File: config.mk
export PLATFORM = asap7
export DESIGN_NAME = fft_stage_sequencer_flat
export DESIGN_NICKNAME = d
export VERILOG_FILES = /design/src/rtl/fft_stage_sequencer_pkg.sv /design/src/rtl/fft_stage_sequencer_if.sv /design/src/rtl/fft_twiddle_addr_gen.sv /design/src/rtl/fft_stage_sequencer.sv /design/src/flat_wrapper.sv
export SDC_FILE = /design/constraint.sdc
export NUM_CORES = 1
export LEC_CHECK = 0
export BUFFER_PORTS_ARGS = -buffer_cell BUFx4_ASAP7_75t_R
export CORE_ASPECT_RATIO = 0.6
export CORE_MARGIN = 1.2
export CORE_UTILIZATION = 53
export CORNER = WC
export DETAILED_ROUTE_END_ITERATION = 10
export MAX_ROUTING_LAYER = M5
export PLACE_DENSITY = 0.87
export SYNTH_ARGS = -nofsm -noshare
export SYNTH_HDL_FRONTEND = slang
export SYNTH_SLANG_ARGS = --single-unit
File: constraint.sdc
# times in ps, capacitances in fF
create_clock -name clk -period 500 [get_ports clk]
set_input_delay 25 -clock clk [delete_from_list [all_inputs] [get_ports clk]]
set_output_delay 25 -clock clk [all_outputs]
set_load 0.5 [all_outputs]
File: src/rtl/fft_stage_sequencer_pkg.sv
// Shared types for the FFT stage sequencer.
// FSM states, control-bit positions and width helpers.
package fft_stage_sequencer_pkg;

    typedef enum logic [1:0] {
        ST_IDLE,
        ST_ISSUE,
        ST_DRAIN,
        ST_DONE
    } seq_state_e;

    localparam int CTRL_W    = 2;
    localparam int CTRL_BANK = 0;
    localparam int CTRL_LAST = 1;

    function automatic int stage_width(input int fft_n);
        return $clog2(fft_n) + 1;
    endfunction

endpackage

File: src/rtl/fft_stage_sequencer_if.sv
// Sequencer <-> controller/core signal bundle.
// master = sequencer side, slave = environment side.
interface fft_stage_sequencer_if
    import fft_stage_sequencer_pkg::*;
#(
    parameter int FFT_N             = 10,
    parameter int FFT_MAX_BIT_WIDTH = 5
) ();

    localparam int AW = FFT_N - 1;
    localparam int SW = stage_width(FFT_N);

    logic                         start;
    logic                         hold;
    logic                         busy;
    logic                         done;
    logic                         bf_iact;
    logic [CTRL_W-1:0]            bf_ictrl;
    logic [AW-1:0]                bf_addr;
    logic [AW-1:0]                tw_addr;
    logic                         bf_oact;
    logic [FFT_MAX_BIT_WIDTH-1:0] bf_max_bw;
    logic                         clr_bfp;
    logic [FFT_MAX_BIT_WIDTH-1:0] ibfp;
    logic [SW-1:0]                stage;

    modport master (
        input  start, hold, bf_oact, bf_max_bw,
        output busy, done, bf_iact, bf_ictrl,
        output bf_addr, tw_addr, clr_bfp, ibfp, stage
    );

    modport slave (
        output start, hold, bf_oact, bf_max_bw,
        input  busy, done, bf_iact, bf_ictrl,
        input  bf_addr, tw_addr, clr_bfp, ibfp, stage
    );

endinterface

File: src/rtl/fft_twiddle_addr_gen.sv
// Twiddle ROM index for butterfly j in a given stage.
// Low (FFT_N-1-stage) bits of j are forced to zero.
module fft_twiddle_addr_gen
    import fft_stage_sequencer_pkg::*;
#(
    parameter int FFT_N = 10
) (
    input  logic [stage_width(FFT_N)-1:0] stage,
    input  logic [FFT_N-2:0]              j,
    output logic [FFT_N-2:0]              tw_addr
);

    localparam int AW = FFT_N - 1;
    localparam int SW = stage_width(FFT_N);

    logic [SW-1:0] shift;
    logic [AW-1:0] mask;

    // keep only the top `stage` bits of j
    always_comb begin
        shift   = SW'(AW) - stage;
        mask    = {AW{1'b1}} << shift;
        tw_addr = j & mask;
    end

endmodule

File: src/rtl/fft_stage_sequencer.sv
// Stage sequencer for an in-place radix-2 FFT core.
// Issues butterflies per stage, drains, tracks block exponent.
module fft_stage_sequencer
    import fft_stage_sequencer_pkg::*;
#(
    parameter int FFT_N             = 10,
    parameter int FFT_MAX_BIT_WIDTH = 5
) (
    input logic                   clk,
    input logic                   reset,
    fft_stage_sequencer_if.master bus
);

    localparam int AW = FFT_N - 1;
    localparam int SW = stage_width(FFT_N);
    localparam logic [AW-1:0] J_LAST     = '1;
    localparam logic [SW-1:0] STAGE_LAST = SW'(FFT_N - 1);

    seq_state_e                   state;
    logic [AW-1:0]                j;
    logic [FFT_N-1:0]             outstanding;
    logic [FFT_MAX_BIT_WIDTH-1:0] max_bw;
    logic [AW-1:0]                tw_next;
    logic [CTRL_W-1:0]            ctrl_next;
    logic                         issue;
    logic                         drained;

    assign issue   = (state == ST_ISSUE) && !bus.hold;
    assign drained = (outstanding == '0) && !bus.bf_oact;

    fft_twiddle_addr_gen #(
        .FFT_N (FFT_N)
    ) u_tw (
        .stage   (bus.stage),
        .j       (j),
        .tw_addr (tw_next)
    );

    // control bits that travel with each issued butterfly
    always_comb begin
        ctrl_next            = '0;
        ctrl_next[CTRL_BANK] = bus.stage[0];
        ctrl_next[CTRL_LAST] = (bus.stage == STAGE_LAST);
    end

    // butterflies issued but not yet returned; never wraps below zero
    always_ff @(posedge clk or posedge reset) begin
        if (reset) begin
            outstanding <= '0;
        end else if (issue && !bus.bf_oact) begin
            outstanding <= outstanding + FFT_N'(1);
        end else if (!issue && bus.bf_oact && outstanding != '0) begin
            outstanding <= outstanding - FFT_N'(1);
        end
    end

    // running max of core bit-width reports within the stage
    always_ff @(posedge clk or posedge reset) begin
        if (reset) begin
            max_bw <= '0;
        end else if (state == ST_IDLE && bus.start) begin
            max_bw <= '0;
        end else if (bus.clr_bfp) begin
            max_bw <= bus.bf_oact ? bus.bf_max_bw : '0;
        end else if (bus.bf_oact && bus.bf_max_bw > max_bw) begin
            max_bw <= bus.bf_max_bw;
        end
    end

    // main sequencing FSM with registered outputs
    always_ff @(posedge clk or posedge reset) begin
        if (reset) begin
            state        <= ST_IDLE;
            j            <= '0;
            bus.busy     <= 1'b0;
            bus.done     <= 1'b0;
            bus.bf_iact  <= 1'b0;
            bus.bf_ictrl <= '0;
            bus.bf_addr  <= '0;
            bus.tw_addr  <= '0;
            bus.clr_bfp  <= 1'b0;
            bus.ibfp     <= '0;
            bus.stage    <= '0;
        end else begin
            bus.done    <= 1'b0;
            bus.bf_iact <= 1'b0;
            bus.clr_bfp <= 1'b0;
            unique case (state)
                ST_IDLE: begin
                    if (bus.start) begin
                        state     <= ST_ISSUE;
                        bus.busy  <= 1'b1;
                        bus.stage <= '0;
                        bus.ibfp  <= '0;
                        j         <= '0;
                    end
                end
                ST_ISSUE: begin
                    if (!bus.hold) begin
                        bus.bf_iact  <= 1'b1;
                        bus.bf_addr  <= j;
                        bus.tw_addr  <= tw_next;
                        bus.bf_ictrl <= ctrl_next;
                        bus.clr_bfp  <= (j == '0);
                        j            <= j + AW'(1);
                        if (j == J_LAST) begin
                            state <= ST_DRAIN;
                        end
                    end
                end
                ST_DRAIN: begin
                    if (drained) begin
                        if (bus.stage == STAGE_LAST) begin
                            state    <= ST_DONE;
                            bus.done <= 1'b1;
                        end else begin
                            state     <= ST_ISSUE;
                            bus.stage <= bus.stage + SW'(1);
                            bus.ibfp  <= max_bw;
                            j         <= '0;
                        end
                    end
                end
                ST_DONE: begin
                    bus.busy <= 1'b0;
                    state    <= ST_IDLE;
                end
                default: begin
                    state <= ST_IDLE;
                end
            endcase
        end
    end

endmodule

File: src/flat_wrapper.sv
// flat-port wrapper written by rule: the top's interface ports become plain ports
module fft_stage_sequencer_flat import fft_stage_sequencer_pkg::*;
#(
    parameter int FFT_N             = 10,
    parameter int FFT_MAX_BIT_WIDTH = 5
)
  (clk, reset, bus_start, bus_hold, bus_bf_oact, bus_bf_max_bw, bus_busy, bus_done, bus_bf_iact, bus_bf_ictrl, bus_bf_addr, bus_tw_addr, bus_clr_bfp, bus_ibfp, bus_stage);
  fft_stage_sequencer_if #(.FFT_N(FFT_N), .FFT_MAX_BIT_WIDTH(FFT_MAX_BIT_WIDTH)) bus_i ();
  input logic clk;
  input logic reset;
  input wire logic [$bits(bus_i.start)-1:0] bus_start;
  input wire logic [$bits(bus_i.hold)-1:0] bus_hold;
  input wire logic [$bits(bus_i.bf_oact)-1:0] bus_bf_oact;
  input wire logic [$bits(bus_i.bf_max_bw)-1:0] bus_bf_max_bw;
  output wire logic [$bits(bus_i.busy)-1:0] bus_busy;
  output wire logic [$bits(bus_i.done)-1:0] bus_done;
  output wire logic [$bits(bus_i.bf_iact)-1:0] bus_bf_iact;
  output wire logic [$bits(bus_i.bf_ictrl)-1:0] bus_bf_ictrl;
  output wire logic [$bits(bus_i.bf_addr)-1:0] bus_bf_addr;
  output wire logic [$bits(bus_i.tw_addr)-1:0] bus_tw_addr;
  output wire logic [$bits(bus_i.clr_bfp)-1:0] bus_clr_bfp;
  output wire logic [$bits(bus_i.ibfp)-1:0] bus_ibfp;
  output wire logic [$bits(bus_i.stage)-1:0] bus_stage;
  assign bus_i.start = bus_start;
  assign bus_i.hold = bus_hold;
  assign bus_i.bf_oact = bus_bf_oact;
  assign bus_i.bf_max_bw = bus_bf_max_bw;
  assign bus_busy = bus_i.busy;
  assign bus_done = bus_i.done;
  assign bus_bf_iact = bus_i.bf_iact;
  assign bus_bf_ictrl = bus_i.bf_ictrl;
  assign bus_bf_addr = bus_i.bf_addr;
  assign bus_tw_addr = bus_i.tw_addr;
  assign bus_clr_bfp = bus_i.clr_bfp;
  assign bus_ibfp = bus_i.ibfp;
  assign bus_stage = bus_i.stage;
  fft_stage_sequencer #(.FFT_N(FFT_N), .FFT_MAX_BIT_WIDTH(FFT_MAX_BIT_WIDTH)) u_core (.clk(clk), .reset(reset), .bus(bus_i));
endmodule
==> flow_metrics.tcl, run 1 <==
set metrics [dict create \
    fp.dieH_um 9.93 \
    skew_ps 6.70 \
    powerDensity_mw_per_mm2 8350 \
    rsz0062_at_grt "no" \
    hpwl_um 742 \
    post-place-ws_ps 24.9 \
    worstSetupPathType "flop to flop" \
    finalWirelength_um 987 \
    clockBufferDepth 2 \
    regArea_um2 22.7 \
    arrival_ps 550 \
    multi_input_area_um2 22.6 \
    yosys_register_bits 60 \
    synth-async-reset-ratio_pct 100 \
    cts_buffers 9 \
    start_kind "flop" \
    syn_area_um2 50.1 \
    grt_max_degree 55 \
    fin_crit_sh_pct 97.8 \
    drive_gt1_share_pct 35.1 \
    avgRoutedWirePerCell_um 1.90 \
    syn-instance-count 344 \
    worst_ep_required_time_ps 561 \
    num_rows 27 \
    ff2ff_setup_slack_ps 11 \
    vdd_drop_max_mv 2.31 \
    slowest_delay_ps 101 \
    die-area_um2 148 \
    cts_sinks 60 \
    clock-root-buffer "BUFx4" \
    hold_violations 0 \
    fmax_mhz 2050 \
    crit_chain "INVx2 > AND4x1 > INVx4 > FAx1 > INVx1 > AND5x1 > AO32x1 > XNOR2x2" \
    drc 0 \
    leakage_nw 665 \
    worst_pin_slew_ps 257 \
    clk_latency_ps 91 \
    min_period_ps 489 \
    fin_ws_ps 11.1 \
    cts_resized 0 \
    die_width_um 15.0 \
    final_core_util_pct 66.2 \
    area_growth_pct 20.2 \
    endpoint_kind "flop" \
    start_util_pct 55.1 \
    ios 44 \
    total_power_uw 503 \
    core_um2 90.9 \
    path_clk_slew_ps 31 \
    nFillCells 470 \
    slew_headroom_pct 19.7 \
    grt_pass1_vias 3316 \
    synthFlopType "DFFASRHQNx1" \
    routed-via-count 3706 \
    status "completed" \
    drtPass1Iterations 4 \
    syn_avg_cell_area_um2 0.146 \
    grt_pass1_wl_mm 1.62 \
    vias_per_cell 7.14 \
    drv_slew 0 \
    drv_cap 0 \
    slowest_stage "DFFASRHQNx1" \
    drtIter0Drc 131 \
    htreeDepth 3 \
    cts_tree "built" \
    yosysSeqAreaShare_pct 45.4 \
    place_congestion 0.640 \
    setup_viol 0 \
    synth_cell_type_count 41 \
    path_max_fanout 5 \
    grt_overflow_total 0 \
    ant_nets 0 \
    hold_class "input pin to async pin" \
    antennaDiodeCount 0 \
    synth_warnings 1 \
    io_buffers 43 \
    fin_nets 471 \
    layout_common_cells "DFFASRHQNx1, TIEHIx1, INVx1" \
    track_usage_pct 11.0 \
]
[synthesized netlist by cell type (2+ instances only)]
cell	n	area, um^2
BUFx3	3	0.262
NOR2x1	6	0.525
BUFx6f	7	1.02
INVx2	3	0.175
AND4x1	11	1.12
OR4x2	7	0.816
OAI21x1	11	1.28
OR4x1	8	0.816
AOI211x1	2	0.350
AND2x2	9	0.787
AO31x2	2	0.467
OA211x2	9	1.05
OR3x1	13	1.14
NAND2x1	17	1.49
AOI21x1	7	0.816
OA21x2	22	2.25
XNOR2x2	10	1.60
AND4x2	3	0.350
AO21x1	18	1.57
OR5x1	2	0.233
AND5x1	2	0.233
OA22x2	2	0.292
DFFASRHQNx1	60	22.7
BUFx2	8	0.583
AO22x1	3	0.394
OR2x2	5	0.437
OAI22x1	10	1.46
INVx1	58	2.54
AND3x1	12	1.05
AO32x1	2	0.233
OA31x2	2	0.437
[final timing paths]
| path | startpoint | depth (start not counted) | to |
|---|---|---|---|
| max in group asynchronous | reset | 3 | u_core.bus.tw_addr[0] |
| hold reg to reg | u_core.bus.ibfp[4] | 1 | u_core.bus.ibfp[4] |
| hold / removal | reset | 2 | u_core.bus.bf_addr[5] |
| min in group clk | bus_bf_oact | 3 | u_core.max_bw[4] |
| setup reg to reg | u_core.state[0] | 8 | u_core.outstanding[8] |
| setup / recovery | u_core.state[0] | 8 | u_core.outstanding[8] |
[kinds of logic after synthesis]
kind of cell,Yosys count,share of synthesized area (%)
adders and majority gates,1,0.407
AOI/OAI and AO/OA,91,21.6
and+or+nand+nor,101,19.9
buffers and inverters,80,9.34
other,1,0.0873
DFF,60,45.4
xor gates and xnor gates,10,3.20
[through the flow]
stage                     area, um^2  instances  hold WS (ps)  setup TNS (ps)
after CTS                       60.2        518          1.00               0
after detailed placement        58.3        502          82.3               0
after global routing            60.2        519          1.01               0
after floorplan                 52.7        403          60.1           -11.3
after global placement          58.3        502          82.1               0
final                           60.2        519          2.75               0
[layer usage]
layer  wire length, um  GRT usage [%]
M7                   0              -
M5                  25           2.84
M3                 453           15.0
M4                 126           2.71
M2                 382           21.1
M6                   0              -
[critical path: cells and delay by family, from the launching register on]
family	cells	cell delay (ps)
AO/OA/AOI/OAI	1	50
XOR/XNOR	1	44
adder cells (fa/ha/maj)	1	68
buffers and inverters	3	84
flip-flops	1	101
AND/OR/NAND/NOR	2	112
[area by class of cell]
class	instances	area share, %
Sequential cell	60	37.8
Tap cell	54	2.61
Inverter	62	4.79
Multi-Input combinational cell	203	37.6
Clock inverter	2	0.266
Timing Repair Buffer	64	9.85
Clock buffer	14	2.78
Tie cell	60	4.36
[sequential cells by signal, summed over array words and instances (netlist names)]
| register | flops |
|---|---|
| u_core.bus.tw_addr | 9 |
| u_core.bus.clr_bfp | 1 |
| u_core.state | 2 |
| u_core.bus.busy | 1 |
| u_core.j | 9 |
| u_core.bus.stage | 5 |
| u_core.outstanding | 10 |
| u_core.bus.ibfp | 5 |
| u_core.bus.bf_ictrl | 2 |
| u_core.bus.done | 1 |
| u_core.bus.bf_iact | 1 |
| u_core.bus.bf_addr | 9 |
| u_core.max_bw | 5 |
[report_power, final]
part	internal (mW)	switching, mW	total (mW)	leakage, nW
clock network	0.0492	0.0404	0.0897	31.9
registers	0.140	0.0262	0.166	129
logic	0.121	0.125	0.247	503
total	0.310	0.192	0.503	665
[what timing repair did]
| action | CTS | global route |
|---|---|---|
| setup buffers | 0 | 0 |
| hold buffers | 0 | 1 |
| setup endpoints to repair | 0 | 1 |
| endpoints found under the hold margin | 0 | 1 |
Power figures use the tool's default switching activity.
==> inputs of run 2 (changes only) <==
==> constraint.sdc (replaced) <==
# times in ps, capacitances in fF
create_clock -name clk -period 500 [get_ports clk]
set_input_delay 100 -clock clk [delete_from_list [all_inputs] [get_ports clk]]
set_output_delay 100 -clock clk [all_outputs]
set_load 0.5 [all_outputs]
==> run 2 against run 1 <==
Via count is 3.3% lower; die area stayed put; cell area is 0.22% higher; setup slack better by 3.3 ps; maximum frequency is 0.69% higher; routed wire length is 3.3% lower; sequential cell count stayed put.
==> flow_metrics.tcl, run 2 (synthesized netlist as in run 1, its figures left out) <==
set metrics [dict create \
    hold_class "input pin to async pin" \
    die-area_um2 148 \
    drive_gt1_share_pct 35.5 \
    area_growth_pct 20.5 \
    grt_pass1_wl_mm 1.57 \
    slew_headroom_pct 41.6 \
    worst_ep_required_time_ps 561 \
    p_clk_share_pct 16.6 \
    clockBufferDepth 2 \
    min_period_ps 486 \
    worstSetupPathType "flop to flop" \
    start_util_pct 55.1 \
    grt_overflow_total 0 \
    ios 44 \
    vdd_drop_max_mv 2.09 \
    arrival_ps 547 \
    cts_sinks 60 \
    final-instance-count-excl-fill 522 \
    drv_cap 0 \
    largest_register "u_core.outstanding" \
    avgRoutedWirePerCell_um 1.83 \
    fp.dieH_um 9.93 \
    final_core_util_pct 66.4 \
    num_rows 27 \
    place_congestion 0.600 \
    grt_pass1_vias 3300 \
    total_power_uw 495 \
    cts_buffers 9 \
    clk_latency_ps 90 \
    powerDensity_mw_per_mm2 8210 \
    endpoint_kind "flop" \
    drtPass1Iterations 3 \
    worst_pin_slew_ps 187 \
    largest_register_ffs 10 \
    power_switching_uw 190 \
    finalWirelength_um 954 \
    routed-via-count 3585 \
    setup_viol 0 \
    core_um2 90.9 \
    p_seq_share_pct 33.6 \
    rsz0062_at_grt "no" \
    drc 0 \
    cts_tree "built" \
    route.m3.wl_um 440 \
    p_comb_share_pct 49.7 \
    status "completed" \
    hold_violations 0 \
    ant_nets 0 \
    switching_share_pct 38.4 \
    antennaDiodeCount 0 \
    drtIter0Drc 149 \
    fin_crit_sh_pct 97.1 \
    skew_ps 6.15 \
    io_buffers 43 \
    cts_hold_buf 0 \
    vias_per_cell 6.87 \
    postCtsSetupBuffers 0 \
    layout_common_cells "DFFASRHQNx1, TIEHIx1, INVx1" \
    hpwl_um 732 \
    track_usage_pct 10.7 \
    die_width_um 15.0 \
    wl_m2_um 393 \
    grt_max_degree 41 \
    fin_nets 474 \
    drv_slew 0 \
    path_clk_slew_ps 31 \
    leakage_nw 666 \
    path_max_fanout 5 \
    htreeDepth 3 \
    cts_resized 0 \
    fmax_mhz 2060 \
    clock-root-buffer "BUFx4" \
    reg2reg_depth 8 \
    start_kind "flop" \
    wl_m4_um 99 \
    cellInternalPower_uw 304 \
    place_inst 506 \
    nFillCells 471 \
]
-- run 2: layout make-up --
cell class                      count  area [um^2]  share of cell area, %
Tie cell                           60         2.62                   4.35
Tap cell                           54         1.57                   2.61
Clock inverter                      3        0.233                  0.386
Multi-Input combinational cell    203         22.6                   37.5
Sequential cell                    60         22.7                   37.7
Clock buffer                       13         1.44                   2.39
Timing Repair Buffer               67         6.23                   10.3
Inverter                           62         2.89                   4.78
-- run 2: stage by stage --
step / setup TNS [ps] / hold WS (ps) / area [um^2] / worst slack [ps]
final: 0 / 61.4 / 60.4 / 14.4
after detailed placement: -17.2 / 82.8 / 58.7 / -17.2
after CTS: 0 / 64.5 / 60.4 / 16.9
after global routing: 0 / 59.7 / 60.4 / 0.783
after global placement: -9.29 / 81.8 / 58.7 / -9.29
after floorplan: -11.3 / 78.8 / 52.7 / -11.3
-- run 2: routing by layer --
metal	vias to the layer above	part of all wire (%)	global-route usage, %
M5	0	2.2	1.99
M4	27	10	2.81
M6	0	0	-
M2	1982	41	20.2
M1	1359	-	-
M7	-	0	-
M3	217	46	15.2
-- run 2: worst max-delay path, stage by stage, from the launching register on --
cell	delay, ps
DFFASRHQNx1	102
INVx2	19
AND4x1	60
INVx4	18
FAx1	68
AND4x1	61
AND4x2	52
AO32x1	41
XNOR2x2	36
-- run 2: final timing paths --
| check | start | to | slack, ps |
|---|---|---|---|
| worst max-delay path | u_core.state[0] | u_core.outstanding[8] | 14 |
| worst min-delay path | reset | u_core.bus.bf_ictrl[0] | 61 |
| worst max register to register | u_core.state[0] | u_core.outstanding[8] | 14 |
| worst min register to register | u_core.bus.tw_addr[6] | u_core.bus.tw_addr[6] | 83 |
| max in group asynchronous | reset | u_core.bus.ibfp[1] | 293 |
| min in group clk | bus_bf_max_bw[4] | u_core.max_bw[4] | 79 |
-- run 2: power by group through the flow --
stage / registers [mW] / clock network, mW / logic (mW)
after floorplan: 0.165 / 0 / 0.200
after global placement: 0.167 / 0 / 0.243
after detailed placement: 0.168 / 0 / 0.246
after CTS: 0.166 / 0.0833 / 0.247
after global routing: 0.169 / 0.0877 / 0.260
final: 0.167 / 0.0824 / 0.246
==> inputs of run 3 (changes only) <==
--- a/config.mk
+++ b/config.mk
@@ -5,12 +5,12 @@
 export SDC_FILE = /design/constraint.sdc
 export NUM_CORES = 1
 export LEC_CHECK = 0
-export BUFFER_PORTS_ARGS = -buffer_cell BUFx4_ASAP7_75t_R
 export CORE_ASPECT_RATIO = 0.6
 export CORE_MARGIN = 1.2
-export CORE_UTILIZATION = 53
+export CORE_UTILIZATION = 57
 export CORNER = WC
 export DETAILED_ROUTE_END_ITERATION = 10
+export DONT_BUFFER_PORTS = 1
 export MAX_ROUTING_LAYER = M5
 export PLACE_DENSITY = 0.87
 export SYNTH_ARGS = -nofsm -noshare
==> run 3 against run 2 <==
Die area is 5.6% lower; cell area decreased by 7.2%; first-iteration DRC count down 15%; sequential cell count stayed put; combinational power shrank 11%; critical path depth is the same; sequential power hardly changed; non-clock buffer count decreased by 45; register-to-register slack better by 6 ps; setup slack gained 6.4 ps; maximum frequency rose by 1.3%; largest power group unchanged; highest routed layer unchanged.
==> flow_metrics.tcl, run 3 (synthesized netlist as in run 1, its figures left out) <==
set metrics [dict create \
    fin_nets 429 \
    fin_ws_ps 20.8 \
    hold_violations 0 \
    cts_hold_buf 0 \
    htreeDepth 3 \
    cts_buffers 9 \
    setup_viol 0 \
    place_inst 459 \
    leakage_nw 545 \
    drc 0 \
    powerDensity_mw_per_mm2 8550 \
    drv_slew 0 \
    fp.dieH_um 9.66 \
    track_usage_pct 11.8 \
    endpoint_kind "flop" \
    wl_m4_um 138 \
    cts_tree "built" \
    vdd_drop_max_mv 2.47 \
    place_congestion 0.612 \
    grt_pass1_vias 3127 \
    nFillCells 419 \
    largest_register "u_core.outstanding" \
    routed-via-count 3516 \
    grt_util_m2_pct 21.7 \
    die-area_um2 140 \
    start_kind "flop" \
    fin_crit_sh_pct 95.8 \
    postPlaceCellArea_um2 54.1 \
    min_period_ps 479 \
    start_util_pct 59.3 \
    clockBufferDepth 2 \
    area_growth_pct 11.8 \
    avgRoutedWirePerCell_um 2.04 \
    ant_nets 0 \
    grt_overflow_total 0 \
    hold_class "input pin to async pin" \
    path_clk_slew_ps 31 \
    arrival_ps 540 \
    drive_gt1_share_pct 28.6 \
    wl_m2_um 365 \
    status "completed" \
    drtIter0Drc 126 \
    clock-root-buffer "BUFx4" \
    worst_ep_required_time_ps 561 \
    crit_start "u_core.state[0]" \
    post-place-ws_ps 28.7 \
    io_buffers 0 \
    reg2reg_depth 8 \
    layout_common_cells "DFFASRHQNx1, TIEHIx1, INVx1" \
    cts_resized 0 \
    antennaDiodeCount 0 \
    drv_cap 0 \
    finalInstanceArea_um2 56.0 \
    multi_input_area_um2 22.6 \
    grt_pass1_wl_mm 1.59 \
    globalRoutem3Util_pct 16.3 \
    worst_pin_slew_ps 229 \
    gr-usage-m4_pct 3.91 \
    busiest_layer "M2" \
    crit_path_end "u_core.outstanding[8]" \
    fmax_mhz 2090 \
    drtPass1Iterations 4 \
    postCtsSetupBuffers 0 \
    r2r-start "u_core.state[0]" \
    vias_per_cell 7.40 \
    slew_headroom_pct 28.3 \
    route.m3.wl_um 439 \
    regArea_um2 22.7 \
    r2r-end "u_core.outstanding[8]" \
    skew_ps 5.53 \
    finalWirelength_um 971 \
    final-instance-count-excl-fill 475 \
    ff2ff_setup_slack_ps 21 \
    rsz0062_at_grt "no" \
    die_width_um 14.5 \
    grt_max_degree 45 \
    ios 44 \
    worstSetupPathType "flop to flop" \
    core_um2 84.5 \
    largest_register_ffs 10 \
    hpwl_um 740 \
    clk_latency_ps 91 \
    cts_sinks 60 \
    num_rows 26 \
    path_max_fanout 5 \
]
-- run 3: cell count changes in the layout (fill, tap and decap cells not counted) --
| cell | change |
|---|---|
| BUFx4 | -43 |
| BUFx2 | -3 |
| BUFx10 | +1 |
| BUFx8 | +1 |
| INVx3 | -1 |
-- run 3: worst min-delay path by stage --
stage | depth (start not counted) | to | from | slack, ps
6_report | 1 | u_core.bus.bf_addr[5] | reset | 15
5_1_grt | 1 | u_core.bus.bf_addr[5] | reset | 17
4_1_cts | 1 | u_core.bus.bf_addr[5] | reset | 24
3_5_place_dp | 1 | u_core.bus.ibfp[1] | u_core.bus.ibfp[1] | 82
3_3_place_gp | 1 | u_core.bus.ibfp[2] | u_core.bus.ibfp[2] | 81
2_1_floorplan | 1 | u_core.bus.ibfp[0] | u_core.bus.ibfp[0] | 79
-- run 3: critical path, stage by stage, from the launching register on --
cell and delay (ps):
DFFASRHQNx1 101, INVx2 19, AND4x1 60, INVx4 18, FAx1 63, AND4x1 59
AND4x2 52, AO32x1 41, XNOR2x2 36
-- run 3: power breakdown --
part           switching [mW]  internal (mW)
registers              0.0266          0.140
logic                   0.120         0.0998
clock network          0.0402         0.0516
-- run 3: final cells by class --
cell class	instances	share of cell area, %
sequential	60	40.6
multi-input combinational	203	40.4
inverter	62	5.15
tie	60	4.69
clock buffer	14	3.12
timing repair buffer	22	3.02
tap	52	2.71
clock inverter	2	0.286
-- run 3: layer usage --
layer | up-vias | part of all wire [%]
M3 | 265 | 45
M4 | 28 | 14
M7 | - | 0
M5 | 0 | 2.8
M2 | 1954 | 38
M1 | 1269 | -
M6 | 0 | 0
-- run 3: through the flow --
step,power [mW],utilization [%],hold slack [ps],setup TNS (ps)
after global routing,0.498,66.2,16.9,0
after detailed placement,0.388,64.0,82.1,0
after floorplan,0.365,-,78.8,-11.3
after CTS,0.479,66.2,24.1,0
after global placement,0.383,64.0,81.3,0
final,0.479,66.2,14.9,0
